### src/rtl/param_stream_mux.sv
// param_stream_mux
//   Selects one of N valid/ready input channels and drives a single
//   registered output stream. Two run-time modes:
//     mode = 0 : direct select, sel picks the channel
//     mode = 1 : round-robin arbitration among valid channels
//   A single output register with pass-through ready gives one cycle of
//   latency and full throughput while the consumer keeps draining.
//
// Ports
//   clk        rising-edge clock
//   rst        synchronous, active-high reset
//   mode       0 = direct select, 1 = round-robin
//   sel        channel index used in mode 0 (indices >= N never grant)
//   in_data    channel i occupies bits [i*WIDTH +: WIDTH]
//   in_valid   per-channel valid
//   in_ready   per-channel ready, one-hot or zero
//   out_data   registered output data
//   out_ch     index of the channel that supplied out_data
//   out_valid  output register holds a beat
//   out_ready  consumer accepts the beat
//   beat_cnt   input beats accepted since reset, wraps at 2^CNT_W
module param_stream_mux #(
  parameter int WIDTH = 8,
  parameter int N     = 4,
  parameter int SEL_W = 2,
  parameter int CNT_W = 16
) (
  input  logic                 clk,
  input  logic                 rst,
  input  logic                 mode,
  input  logic [SEL_W-1:0]     sel,
  input  logic [N*WIDTH-1:0]   in_data,
  input  logic [N-1:0]         in_valid,
  output logic [N-1:0]         in_ready,
  output logic [WIDTH-1:0]     out_data,
  output logic [SEL_W-1:0]     out_ch,
  output logic                 out_valid,
  input  logic                 out_ready,
  output logic [CNT_W-1:0]     beat_cnt
);

  // Size of the index space reachable by sel; may exceed N when N is not
  // a power of two.
  localparam int SEL_SPAN = 1 << SEL_W;

  logic [WIDTH-1:0]    out_data_q, out_data_d;
  logic [SEL_W-1:0]    out_ch_q,   out_ch_d;
  logic                out_valid_q, out_valid_d;
  logic [CNT_W-1:0]    beat_cnt_q, beat_cnt_d;
  logic [SEL_W-1:0]    rr_ptr_q,   rr_ptr_d;

  logic [SEL_SPAN-1:0] valid_pad;
  logic                sel_ok;
  logic [SEL_W-1:0]    rr_ch;
  logic                rr_found;
  logic                load_en;
  logic                grant_ok;
  logic [SEL_W-1:0]    grant_ch;
  logic [WIDTH-1:0]    grant_data;

  // Zero-extend in_valid to the full sel range so an out-of-range sel
  // simply reads a 0 instead of indexing past the vector.
  always_comb begin
    // NOTE: every signal assigned in an always_comb gets a default first,
    // so no path leaves it unassigned and no latch is inferred.
    valid_pad          = '0;
    valid_pad[N-1:0]   = in_valid;
  end

  assign sel_ok = valid_pad[sel];

  // Round-robin search in two passes: first the channels at or above the
  // pointer, then wrap to the channels below it. The first hit wins.
  always_comb begin
    rr_ch    = '0;
    rr_found = 1'b0;
    for (int i = 0; i < N; i++) begin
      if (!rr_found && in_valid[i] && (int'(rr_ptr_q) <= i)) begin
        rr_ch    = SEL_W'(i);
        rr_found = 1'b1;
      end
    end
    for (int i = 0; i < N; i++) begin
      if (!rr_found && in_valid[i]) begin
        rr_ch    = SEL_W'(i);
        rr_found = 1'b1;
      end
    end
  end

  // The output register can take a new beat when it is empty or being
  // drained this cycle.
  assign load_en  = !out_valid_q || out_ready;
  assign grant_ok = mode ? (|in_valid) : sel_ok;
  assign grant_ch = mode ? rr_ch : sel;

  always_comb begin
    grant_data = '0;
    for (int i = 0; i < N; i++) begin
      if (grant_ch == SEL_W'(i)) begin
        grant_data = in_data[i*WIDTH +: WIDTH];
      end
    end
  end

  // Ready is withheld during reset so no producer believes a beat was
  // taken on a cycle where reset discards it.
  always_comb begin
    in_ready = '0;
    for (int i = 0; i < N; i++) begin
      in_ready[i] = !rst && load_en && grant_ok && (grant_ch == SEL_W'(i));
    end
  end

  always_comb begin
    out_data_d  = out_data_q;
    out_ch_d    = out_ch_q;
    out_valid_d = out_valid_q;
    beat_cnt_d  = beat_cnt_q;
    rr_ptr_d    = rr_ptr_q;
    if (load_en) begin
      // With no grant the register empties; data and channel keep their
      // last values so the output never carries an unknown.
      out_valid_d = grant_ok;
      if (grant_ok) begin
        out_data_d = grant_data;
        out_ch_d   = grant_ch;
        beat_cnt_d = beat_cnt_q + CNT_W'(1);
        // The pointer only moves on round-robin grants; direct-select
        // traffic leaves the rotation where it was.
        if (mode) begin
          rr_ptr_d = (grant_ch == SEL_W'(N - 1)) ? '0 : grant_ch + SEL_W'(1);
        end
      end
    end
  end

  always_ff @(posedge clk) begin
    // NOTE: sequential state uses non-blocking assignments so every flop
    // samples the pre-edge values regardless of statement order.
    if (rst) begin
      out_data_q  <= '0;
      out_ch_q    <= '0;
      out_valid_q <= 1'b0;
      beat_cnt_q  <= '0;
      rr_ptr_q    <= '0;
    end else begin
      out_data_q  <= out_data_d;
      out_ch_q    <= out_ch_d;
      out_valid_q <= out_valid_d;
      beat_cnt_q  <= beat_cnt_d;
      rr_ptr_q    <= rr_ptr_d;
    end
  end

  assign out_data  = out_data_q;
  assign out_ch    = out_ch_q;
  assign out_valid = out_valid_q;
  assign beat_cnt  = beat_cnt_q;

endmodule

### config.mk
export PLATFORM = asap7
export DESIGN_NAME = param_stream_mux
export DESIGN_NICKNAME = d
export VERILOG_FILES = /design/src/rtl/param_stream_mux.sv
export SDC_FILE = /design/constraint.sdc
export NUM_CORES = 1
export LEC_CHECK = 0
export BUFFER_PORTS_ARGS = -buffer_cell BUFx4_ASAP7_75t_R
export CAP_MARGIN = 20
export CORE_UTILIZATION = 40
export CORNER = BC
export DETAILED_ROUTE_END_ITERATION = 7
export GPL_ROUTABILITY_DRIVEN = 0
export PLACE_DENSITY = 0.66
export SYNTH_ARGS = -nofsm -noshare
export SYNTH_HDL_FRONTEND = slang
export SYNTH_SLANG_ARGS = --single-unit
export TNS_END_PERCENT = 50
### constraint.sdc
# times in ps, capacitances in fF
create_clock -name clk -period 302 [get_ports clk]
set_clock_uncertainty 5 [all_clocks]
set_input_delay 45.3 -clock clk [delete_from_list [all_inputs] [get_ports clk]]
set_output_delay 45.3 -clock clk [all_outputs]
set_load 5 [all_outputs]
==> summary.txt, run 1 <==
Floorplan
  – Die X: between 10 and 15 microns
  – Core Region: roughly 71 sq um
  – Initial Util: 0.408
  – Die Height: around 11 microns
  – Rows: 31
  – Top Ports: 73
  – Die ar.: 110 sq um

Critical path
  – Buf/Inv on CP: 1
  – Crit-path max FO: 14
  – Critical path launch point type: register
  – Worst EP arrival: 232 ps
  – CP max stage delay: about 55 ps
  – Cell family with most CP delay: simple AND/OR/NAND/NOR gates
  – Critical Path Sink Type: output port
  – Critical Setup Path Class: register to output port
  – Worst EP required: between 200 and 300 ps
  – Crit path cell chain: AO21x1 -> NAND2x1 -> AO31x2 -> AND2x2 -> AND3x1 -> BUFx4
  – Slowest CP cell: DFFHQNx1

Yosys
  – Synth cell count leaders: 40 x INVx1, 29 x DFFHQNx1, 25 x AND2x2
  – Cell taking the most area after synthesis: DFFHQNx1
  – Synth Register Bits: 29
  – Synth Area per Inst: 0.117 sq um
  – Area contributors post-synth: DFFHQNx1 29%, AND2x2 7.5%, AND3x1 6.0%, INVx1 6.0%, AO22x1 5.9%
  – Syn Std Cell Area: 29.0 sq um
  – Post-Syn Nets: 289
  – Share of the synthesized area in the top cell type: 0.292
  – Most used DFF post-synth: DFFHQNx1
  – Post-synthesis sequential area ratio: 0.292
  – Synth cell types: 33
  – Syn Inst Count: 247
  – Top-count cell post-synth: INVx1
  – Async set-reset flop share out of synthesis: 0
  – Synth Warn #: 1

Cells and area
  – Nets: approximately 360
  – Area growth syn-to-layout: 30.5%
  – Share of cells above drive strength 1: 0.453
  – # diodes: 0
  – Fill cells: 409
  – Fin cells: approximately 380

Routing
  – M2 WL: 231 microns
  – Wire per inst: about 1.6 microns
  – Drc violations: 0
  – M3 Wirelength: around 270 microns
  – Vias: between 2000 and 2500
  – First-pass DRT Iterations: 3
  – M4 WL: about 62 microns
  – Vias/cell: 6.19
  – First-iteration detailed-routing DRC count: 67
  – Final ANT Viol Nets: 0
  – Overall routed net length: a little over 600 microns

Clock network
  – CTS tree: built
  – Clock sink count: 29
  – CTS root buf: BUFx2
  – Post-CTS Setup Bufs: 0
  – Total CTS buffers: 5
  – Htree depth: 2
  – Max Buffers Root-to-Sink: 2
  – Post-cts gate resize count: 0
  – Worst-Skew Late Latency: 36 ps
  – Cts hold-fix bufs: 0
  – Clk pin slew, worst setup/hold paths: 19 ps

Timing
  – Final setup viols: 0
  – Max Clk Rate: around 3.5 GHz
  – Setup_tns: 0 ps
  – Fin crit period: around 280 ps
  – RSZ-0062 raised after global routing: no
  – Worst hold margin: 19.6 ps
  – Slew margin rel.: 0.636
  – Period utilization: 0.936
  – Final count of hold timing violations: 0
  – Slew Limit Fails: 0
  – Worst Tran Pin Value: 116 ps

Power and ir drop
  – PD cells: between 10000 and 15000 nW/um^2
  – Lkg Pwr: between 20 and 25 nW
  – Worst vdd ir: roughly 2.2 mV
  – Tot Pwr: a little under 0.4 mW

Placed design
  – # placed instances: roughly 370
  – I/O Buffers: 72
  – Post-DP HPWL: 488 microns

Worst hold path
  – Worst hold path type: primary input to register

Global routing
  – Vias in the first global route: around 2300
  – Gr ovfl total: 0
  – Maximum number of pins on one net before global-route repair: 24
  – GRT Overall Usage: 0.0692
  – First-pass GRT wire length: roughly 980 microns

Job
  – Max Cap Viol: 0

Run status
  – Status: finished, final reports clean
worst register-to-register path, delay by kind of cell, from the launching register on:
kind                      cells  stage delay [ps]
DFF                           1               40
AOI/OAI and AO/OA             1               23
and+or+nand+nor               4              103
xor gates and xnor gates      1               26
buffers and inverters         1               31
cell type report:
type,instances,area (sq um),share of cell area
multi-input combinational,165,17.6,0.466
sequential,29,8.46,0.224
timing repair buffer,75,7.61,0.201
tap,62,1.81,0.0478
inverter,40,1.75,0.0463
clock buffer,7,0.554,0.0147
logic make-up (layout without fill, tap and decap cells):
group / Yosys count / count (layout) / share of synthesized area
XOR/XNOR: 6 / 6 / 0.0332
flip-flops: 29 / 29 / 0.292
buffers and inverters: 53 / 122 / 0.0996
AO/OA/AOI/OAI: 57 / 57 / 0.254
AND/OR/NAND/NOR: 102 / 102 / 0.322
sequential cells by signal, indices dropped and copies added, names as in the netlist:
name       cells
beat_cnt      16
out_data       8
out_ch         2
rr_ptr_q       2
out_valid      1
worst paths after layout:
kind              cells past startpoint      endpoint          from  slack (ps)
hold reg to reg                       1  beat_cnt[12]  beat_cnt[12]          34
setup / recovery                      6   in_ready[1]   rr_ptr_q[1]          19
hold / removal                        2     out_valid           rst          20
setup reg to reg                      7  beat_cnt[14]     out_valid          68
power by group:
group,leakage [nW],internal (mW),switching [mW]
clock,0.348,0.0344,0.0486
sequential,4.73,0.158,0.00747
combinational,18.6,0.0734,0.0677
stage by stage:
step / worst slack (ps) / utilization / area [sq um]
after global placement: 39.0 / 0.525 / 37.3
after floorplan: 61.6 / - / 29.0
after detailed placement: 34.5 / 0.525 / 37.3
after global routing: 11.6 / 0.533 / 37.8
after CTS: 19.5 / 0.533 / 37.8
final: 19.3 / 0.533 / 37.8
placed cells by master (no fill, tap or decap), types with 2 or more instances in the layout:
cell,count
AND3x2,2
AND2x2,25
XNOR2x2,6
AO22x1,13
OAI21x1,11
OA211x2,4
AO221x1,3
OR2x2,10
AO222x2,3
AOI21x1,5
OR4x1,8
OR5x1,3
INVx1,40
BUFx2,6
OR3x1,8
BUFx3,3
OA21x2,5
AND3x1,20
BUFx4,72
DFFHQNx1,29
AND5x1,2
AO21x1,7
NAND2x1,15
NOR2x1,6
metal layers:
layer | vias to the layer above | global-route usage | share of wire
M7 | - | 0 | 0
M5 | 0 | 0.0333 | 0.064
M4 | 43 | 0.0367 | 0.10
M6 | 0 | 0 | 0
M3 | 123 | 0.130 | 0.45
M2 | 1188 | 0.140 | 0.38
M1 | 986 | - | -
Power figures use the tool's default switching activity.
==> run 2: changes to the inputs <==
--- a/config.mk
+++ b/config.mk
@@ -7,11 +7,13 @@
 export LEC_CHECK = 0
 export BUFFER_PORTS_ARGS = -buffer_cell BUFx4_ASAP7_75t_R
 export CAP_MARGIN = 20
-export CORE_UTILIZATION = 40
+export CELL_PAD_IN_SITES_DETAIL_PLACEMENT = 1
+export CELL_PAD_IN_SITES_GLOBAL_PLACEMENT = 1
+export CORE_UTILIZATION = 39
 export CORNER = BC
 export DETAILED_ROUTE_END_ITERATION = 7
 export GPL_ROUTABILITY_DRIVEN = 0
-export PLACE_DENSITY = 0.66
+export PLACE_DENSITY_LB_ADDON = 0.1
 export SYNTH_ARGS = -nofsm -noshare
 export SYNTH_HDL_FRONTEND = slang
 export SYNTH_SLANG_ARGS = --single-unit
==> run 2 against run 1 <==
Against the previous run:
- critical path depth is the same
- clock power grew 100%
- core utilization grew 0.45 points
- design area grew 2.1%
- global-route usage grew 0.54 points
- via count grew 4.7%
- non-clock buffer count grew 1
- critical path type unchanged
- largest power group is now clock
==> summary.txt, run 2 (synthesis gave the netlist of run 1 again) <==
Cells and area
  – Most frequent cells in the layout: 72 x BUFx4, 40 x INVx1, 29 x DFFHQNx1
  – Area occupied by multi-input gates: between 15 and 20 sq um
  – Nets: around 360
  – Most common cell after layout, fill and taps aside: BUFx4
  – Area growth syn-to-layout: 33.3%
  – Reg area: 8.46 sq um
  – # diodes: 0
  – Fin cells: 380
  – Share of cells above drive strength 1: 0.456
  – Core Util, Final: 0.537
  – Fill cells: around 540
  – Max reg flops: 16

Timing
  – Slew Limit Fails: 0
  – Fin crit period: a little under 300 ps
  – Max Clk Rate: 3.47 GHz
  – Period utilization: 0.954
  – Setup_tns: 0 ps
  – Final setup viols: 0
  – RSZ-0062 raised after global routing: no
  – Final count of hold timing violations: 0
  – Worst Tran Pin Value: between 100 and 150 ps
  – Slew margin rel.: 0.636
  – Worst hold margin: 18.2 ps

Routing
  – Vias: approximately 2500
  – Drc violations: 0
  – First-pass DRT Iterations: 2
  – First-iteration detailed-routing DRC count: 43
  – Wire per inst: 1.76 microns
  – Final ANT Viol Nets: 0
  – Overall routed net length: about 670 microns
  – Vias/cell: approximately 6.4

Placed design
  – # placed instances: between 300 and 400
  – Post-DP HPWL: roughly 550 microns
  – I/O Buffers: a little over 70

Power and ir drop
  – Gate power share: 0.301
  – Lkg Pwr: roughly 24 nW
  – Clk pwr share: 0.351
  – Internal power: around 0.34 mW
  – PD cells: ~12000 nW/um^2
  – Worst vdd ir: between 3 and 4 mV
  – Switching pwr: 0.132 mW
  – Seq pwr share: 0.348
  – Switching part of the total: 0.279

Global routing
  – Maximum number of pins on one net before global-route repair: 24
  – Routing usage on M4: 0.0258
  – Vias in the first global route: between 2000 and 2500
  – First-pass GRT wire length: roughly 1.1 mm
  – Gr ovfl total: 0
  – GRT Overall Usage: 0.0746
  – Grt M3 use: 0.143
  – Busiest metal layer after global routing: M2
  – GR Util M2: 0.154

Floorplan
  – Die ar.: 113 sq um
  – Rows: 31
  – Top Ports: 73
  – Core Region: 71.9 sq um
  – Die Height: between 10 and 15 microns
  – Die X: about 11 microns
  – Initial Util: 0.403

Critical path
  – Critical path launch point type: register
  – CP max stage delay: about 57 ps
  – Critical Path Sink Type: output port
  – CP startpoint: rr_ptr_q[1]
  – Critical Setup Path Class: register to output port
  – Crit path cell chain: AO21x1 -> NAND2x1 -> AO31x2 -> AND2x2 -> AND3x1 -> BUFx4
  – Worst EP required: approximately 250 ps
  – Worst EP arrival: between 200 and 250 ps
  – Slowest CP cell: DFFHQNx1
  – Reg-to-Reg Start: out_valid
  – Buf/Inv on CP: 1
  – Crit-path max FO: 14
  – Cell family with most CP delay: simple AND/OR/NAND/NOR gates

Clock network
  – Clk pin slew, worst setup/hold paths: around 22 ps
  – CTS tree: built
  – Clock sink count: 29
  – Max Buffers Root-to-Sink: 2
  – CTS root buf: BUFx2
  – Cts hold-fix bufs: 0
  – Total CTS buffers: 5
  – Post-CTS Setup Bufs: 0
  – Worst-Skew Late Latency: ~37 ps
  – Post-cts gate resize count: 0
  – Htree depth: 2

Worst hold path
  – Hold Crit Start: rst
  – Worst hold path type: primary input to register

Run status
  – Status: finished, final reports clean

Job
  – Max Cap Viol: 0
[run 2: cell count changes in the layout (fill, tap and decap cells not counted), sizes merged]
cell  previous run  this run
BUF             82        84
[run 2: final timing paths]
path	to	depth (start not counted)	slack [ps]
worst max-delay path	in_ready[3]	6	14
worst min register to register	beat_cnt[12]	1	35
worst min-delay path	out_valid	2	18
worst max register to register	beat_cnt[5]	7	63
[run 2: through the flow]
stage	power, mW	area [sq um]	setup slack (ps)
finish	0.475	38.6	14.0
global route	0.488	38.6	3.41
CTS	0.477	38.6	14.3
detailed placement	0.314	37.3	24.3
global placement	0.314	37.3	27.3
floorplan	0.271	29.0	61.6
[run 2: layout make-up]
cell class,count,share of cell area
clock buffers,8,0.0329
multi-input cells,165,0.457
flip-flops and latches,29,0.219
well taps,62,0.0468
inverters,40,0.0453
repair buffers,76,0.199
[run 2: worst register-to-register path, delay by kind of cell, from the launching register on]
family / cells / stage delay (ps)
AND/OR/NAND/NOR: 5 / 116
flip-flops: 1 / 42
AO/OA/AOI/OAI: 1 / 35
buffers and inverters: 1 / 34
[run 2: metal layers]
layer	vias up	routed length (microns)
M1	989	-
M2	1287	262
M3	123	302
M4	51	47
M5	0	56
M6	0	0
M7	-	0
[run 2: power by group through the flow]
| stage | Sequential [mW] | Clock, mW | Combinational [mW] |
|---|---|---|---|
| 2_1_floorplan | 0.169 | 0 | 0.102 |
| 3_3_place_gp | 0.171 | 0 | 0.143 |
| 3_5_place_dp | 0.171 | 0 | 0.143 |
| 4_1_cts | 0.165 | 0.168 | 0.144 |
| 5_1_grt | 0.166 | 0.173 | 0.149 |
| 6_report | 0.165 | 0.167 | 0.143 |
==> run 3: changes to the inputs <==
--- a/config.mk
+++ b/config.mk
@@ -13,6 +13,7 @@
 export CORNER = BC
 export DETAILED_ROUTE_END_ITERATION = 7
 export GPL_ROUTABILITY_DRIVEN = 0
+export GPL_TIMING_DRIVEN = 0
 export PLACE_DENSITY_LB_ADDON = 0.1
 export SYNTH_ARGS = -nofsm -noshare
 export SYNTH_HDL_FRONTEND = slang
==> run 3 against run 2 <==
Against the previous run:
- count of clock-buffer cells in the layout unchanged
- design area up 0.30%
- non-clock buffer count up 6
- largest cell class unchanged
- critical endpoint is now in_ready[0]
- clock power down 26%
- critical path type unchanged
==> summary.txt, run 3 (synthesis gave the netlist of run 1 again) <==
Timing
  – Slew Limit Fails: 0
  – Final setup viols: 0
  – Slew margin rel.: 0.746
  – Worst hold margin: 21.2 ps
  – Max Clk Rate: around 3.5 GHz
  – Final count of hold timing violations: 0
  – Setup_tns: 0 ps
  – Fin crit period: 287 ps
  – RSZ-0062 raised after global routing: no
  – Period utilization: 0.949
  – Worst Tran Pin Value: slightly above 80 ps

Cells and area
  – Share of cells above drive strength 1: 0.466
  – Fill cells: roughly 540
  – Fin cells: roughly 390
  – # diodes: 0
  – Area growth syn-to-layout: 33.7%
  – Reg area: 8.46 sq um
  – Area occupied by multi-input gates: between 15 and 20 sq um
  – Most frequent cells in the layout: 69 x BUFx4, 40 x INVx1, 29 x DFFHQNx1
  – Nets: roughly 370
  – Max reg flops: 16
  – Most common cell after layout, fill and taps aside: BUFx4

Power and ir drop
  – Worst vdd ir: ~2.5 mV
  – PD cells: 11200 nW/um^2
  – Lkg Pwr: around 25 nW

Floorplan
  – Core Region: between 70 and 80 sq um
  – Die ar.: about 110 sq um
  – Die X: about 11 microns
  – Rows: 31
  – Die Height: 10.6 microns
  – Initial Util: 0.403
  – Top Ports: between 70 and 80

Critical path
  – Critical Path Sink Type: output port
  – Worst EP arrival: about 240 ps
  – Worst EP required: ~250 ps
  – Crit-path max FO: 10
  – Critical Setup Path Class: register to output port
  – Critical path launch point type: register

Routing
  – Wire per inst: roughly 1.7 microns
  – Overall routed net length: between 600 and 700 microns
  – First-iteration detailed-routing DRC count: just under 80
  – Vias: ~2400
  – First-pass DRT Iterations: 3
  – Drc violations: 0
  – Final ANT Viol Nets: 0
  – Vias/cell: a little over 6

Worst hold path
  – Worst hold path type: primary input to register

Job
  – Max Cap Viol: 0

Clock network
  – Post-CTS Setup Bufs: 0
  – Cts hold-fix bufs: 0
  – Htree depth: 2
  – Worst-Skew Late Latency: between 30 and 40 ps
  – Post-cts gate resize count: 0
  – Max Buffers Root-to-Sink: 2
  – Total CTS buffers: 5
  – Clock sink count: 29
  – CTS tree: built
  – Clk pin slew, worst setup/hold paths: roughly 19 ps
  – CTS root buf: BUFx2

Placed design
  – # placed instances: 378
  – I/O Buffers: a little under 70
  – Post-DP HPWL: between 500 and 600 microns

Run status
  – Status: finished, final reports clean

Global routing
  – Maximum number of pins on one net before global-route repair: 11
  – GRT Overall Usage: 0.0755
  – Vias in the first global route: 2548
  – First-pass GRT wire length: between 1 and 1.5 mm
  – Gr ovfl total: 0
[run 3: cell count changes in the layout (fill, tap and decap cells not counted)]
cell,previous run,this run
BUFx2,5,14
BUFx24,1,0
BUFx3,4,3
BUFx4,72,69
BUFx6f,0,2
[run 3: power breakdown]
| group | switching, mW | total (mW) | internal (mW) |
|---|---|---|---|
| Sequential | 0.00623 | 0.164 | 0.158 |
| Combinational | 0.0700 | 0.145 | 0.0754 |
| Clock | 0.0520 | 0.123 | 0.0709 |
| Total | 0.128 | 0.432 | 0.304 |
[run 3: path summary, 6_finish.rpt]
| check | start | to | slack, ps | cells after the start |
|---|---|---|---|---|
| setup / recovery | rr_ptr_q[1] | in_ready[0] | 15 | 8 |
| hold / removal | rst | out_valid | 21 | 2 |
| setup reg to reg | out_valid | beat_cnt[5] | 72 | 7 |
| hold reg to reg | beat_cnt[12] | beat_cnt[12] | 35 | 1 |
[run 3: metal layers]
layer  up-vias  global-route usage  wire length, microns
M7           -                   0                     0
M6           0                   0                     0
M5           0              0.0393                    51
M4          49              0.0265                    43
M3         104               0.154                   319
M2        1226               0.148                   252
M1        1001                   -                     -
[run 3: cell type report]
type                    count  area share
plain buffers              13      0.0294
clock buffers               8      0.0233
inverters                  40      0.0452
multi-input cells         165       0.455
flip-flops and latches     29       0.218
well taps                  62      0.0467
repair buffers             69       0.182
[run 3: stage by stage]
stage | worst slack [ps] | total power [mW] | util | cell area [sq um]
global placement | 30.3 | 0.315 | 0.526 | 37.8
finish | 15.3 | 0.432 | 0.539 | 38.7
detailed placement | 31.1 | 0.316 | 0.526 | 37.8
global route | 3.43 | 0.444 | 0.539 | 38.7
floorplan | 61.6 | 0.271 | - | 29.0
CTS | 13.6 | 0.435 | 0.539 | 38.7
[run 3: worst max-delay path: stages, from the launching register on]
cell and delay (ps):
DFFHQNx1 37, BUFx2 22, AO21x1 19, NAND2x1 10
AO31x2 21, NAND2x1 21, BUFx2 27, AND3x1 20
BUFx4 21
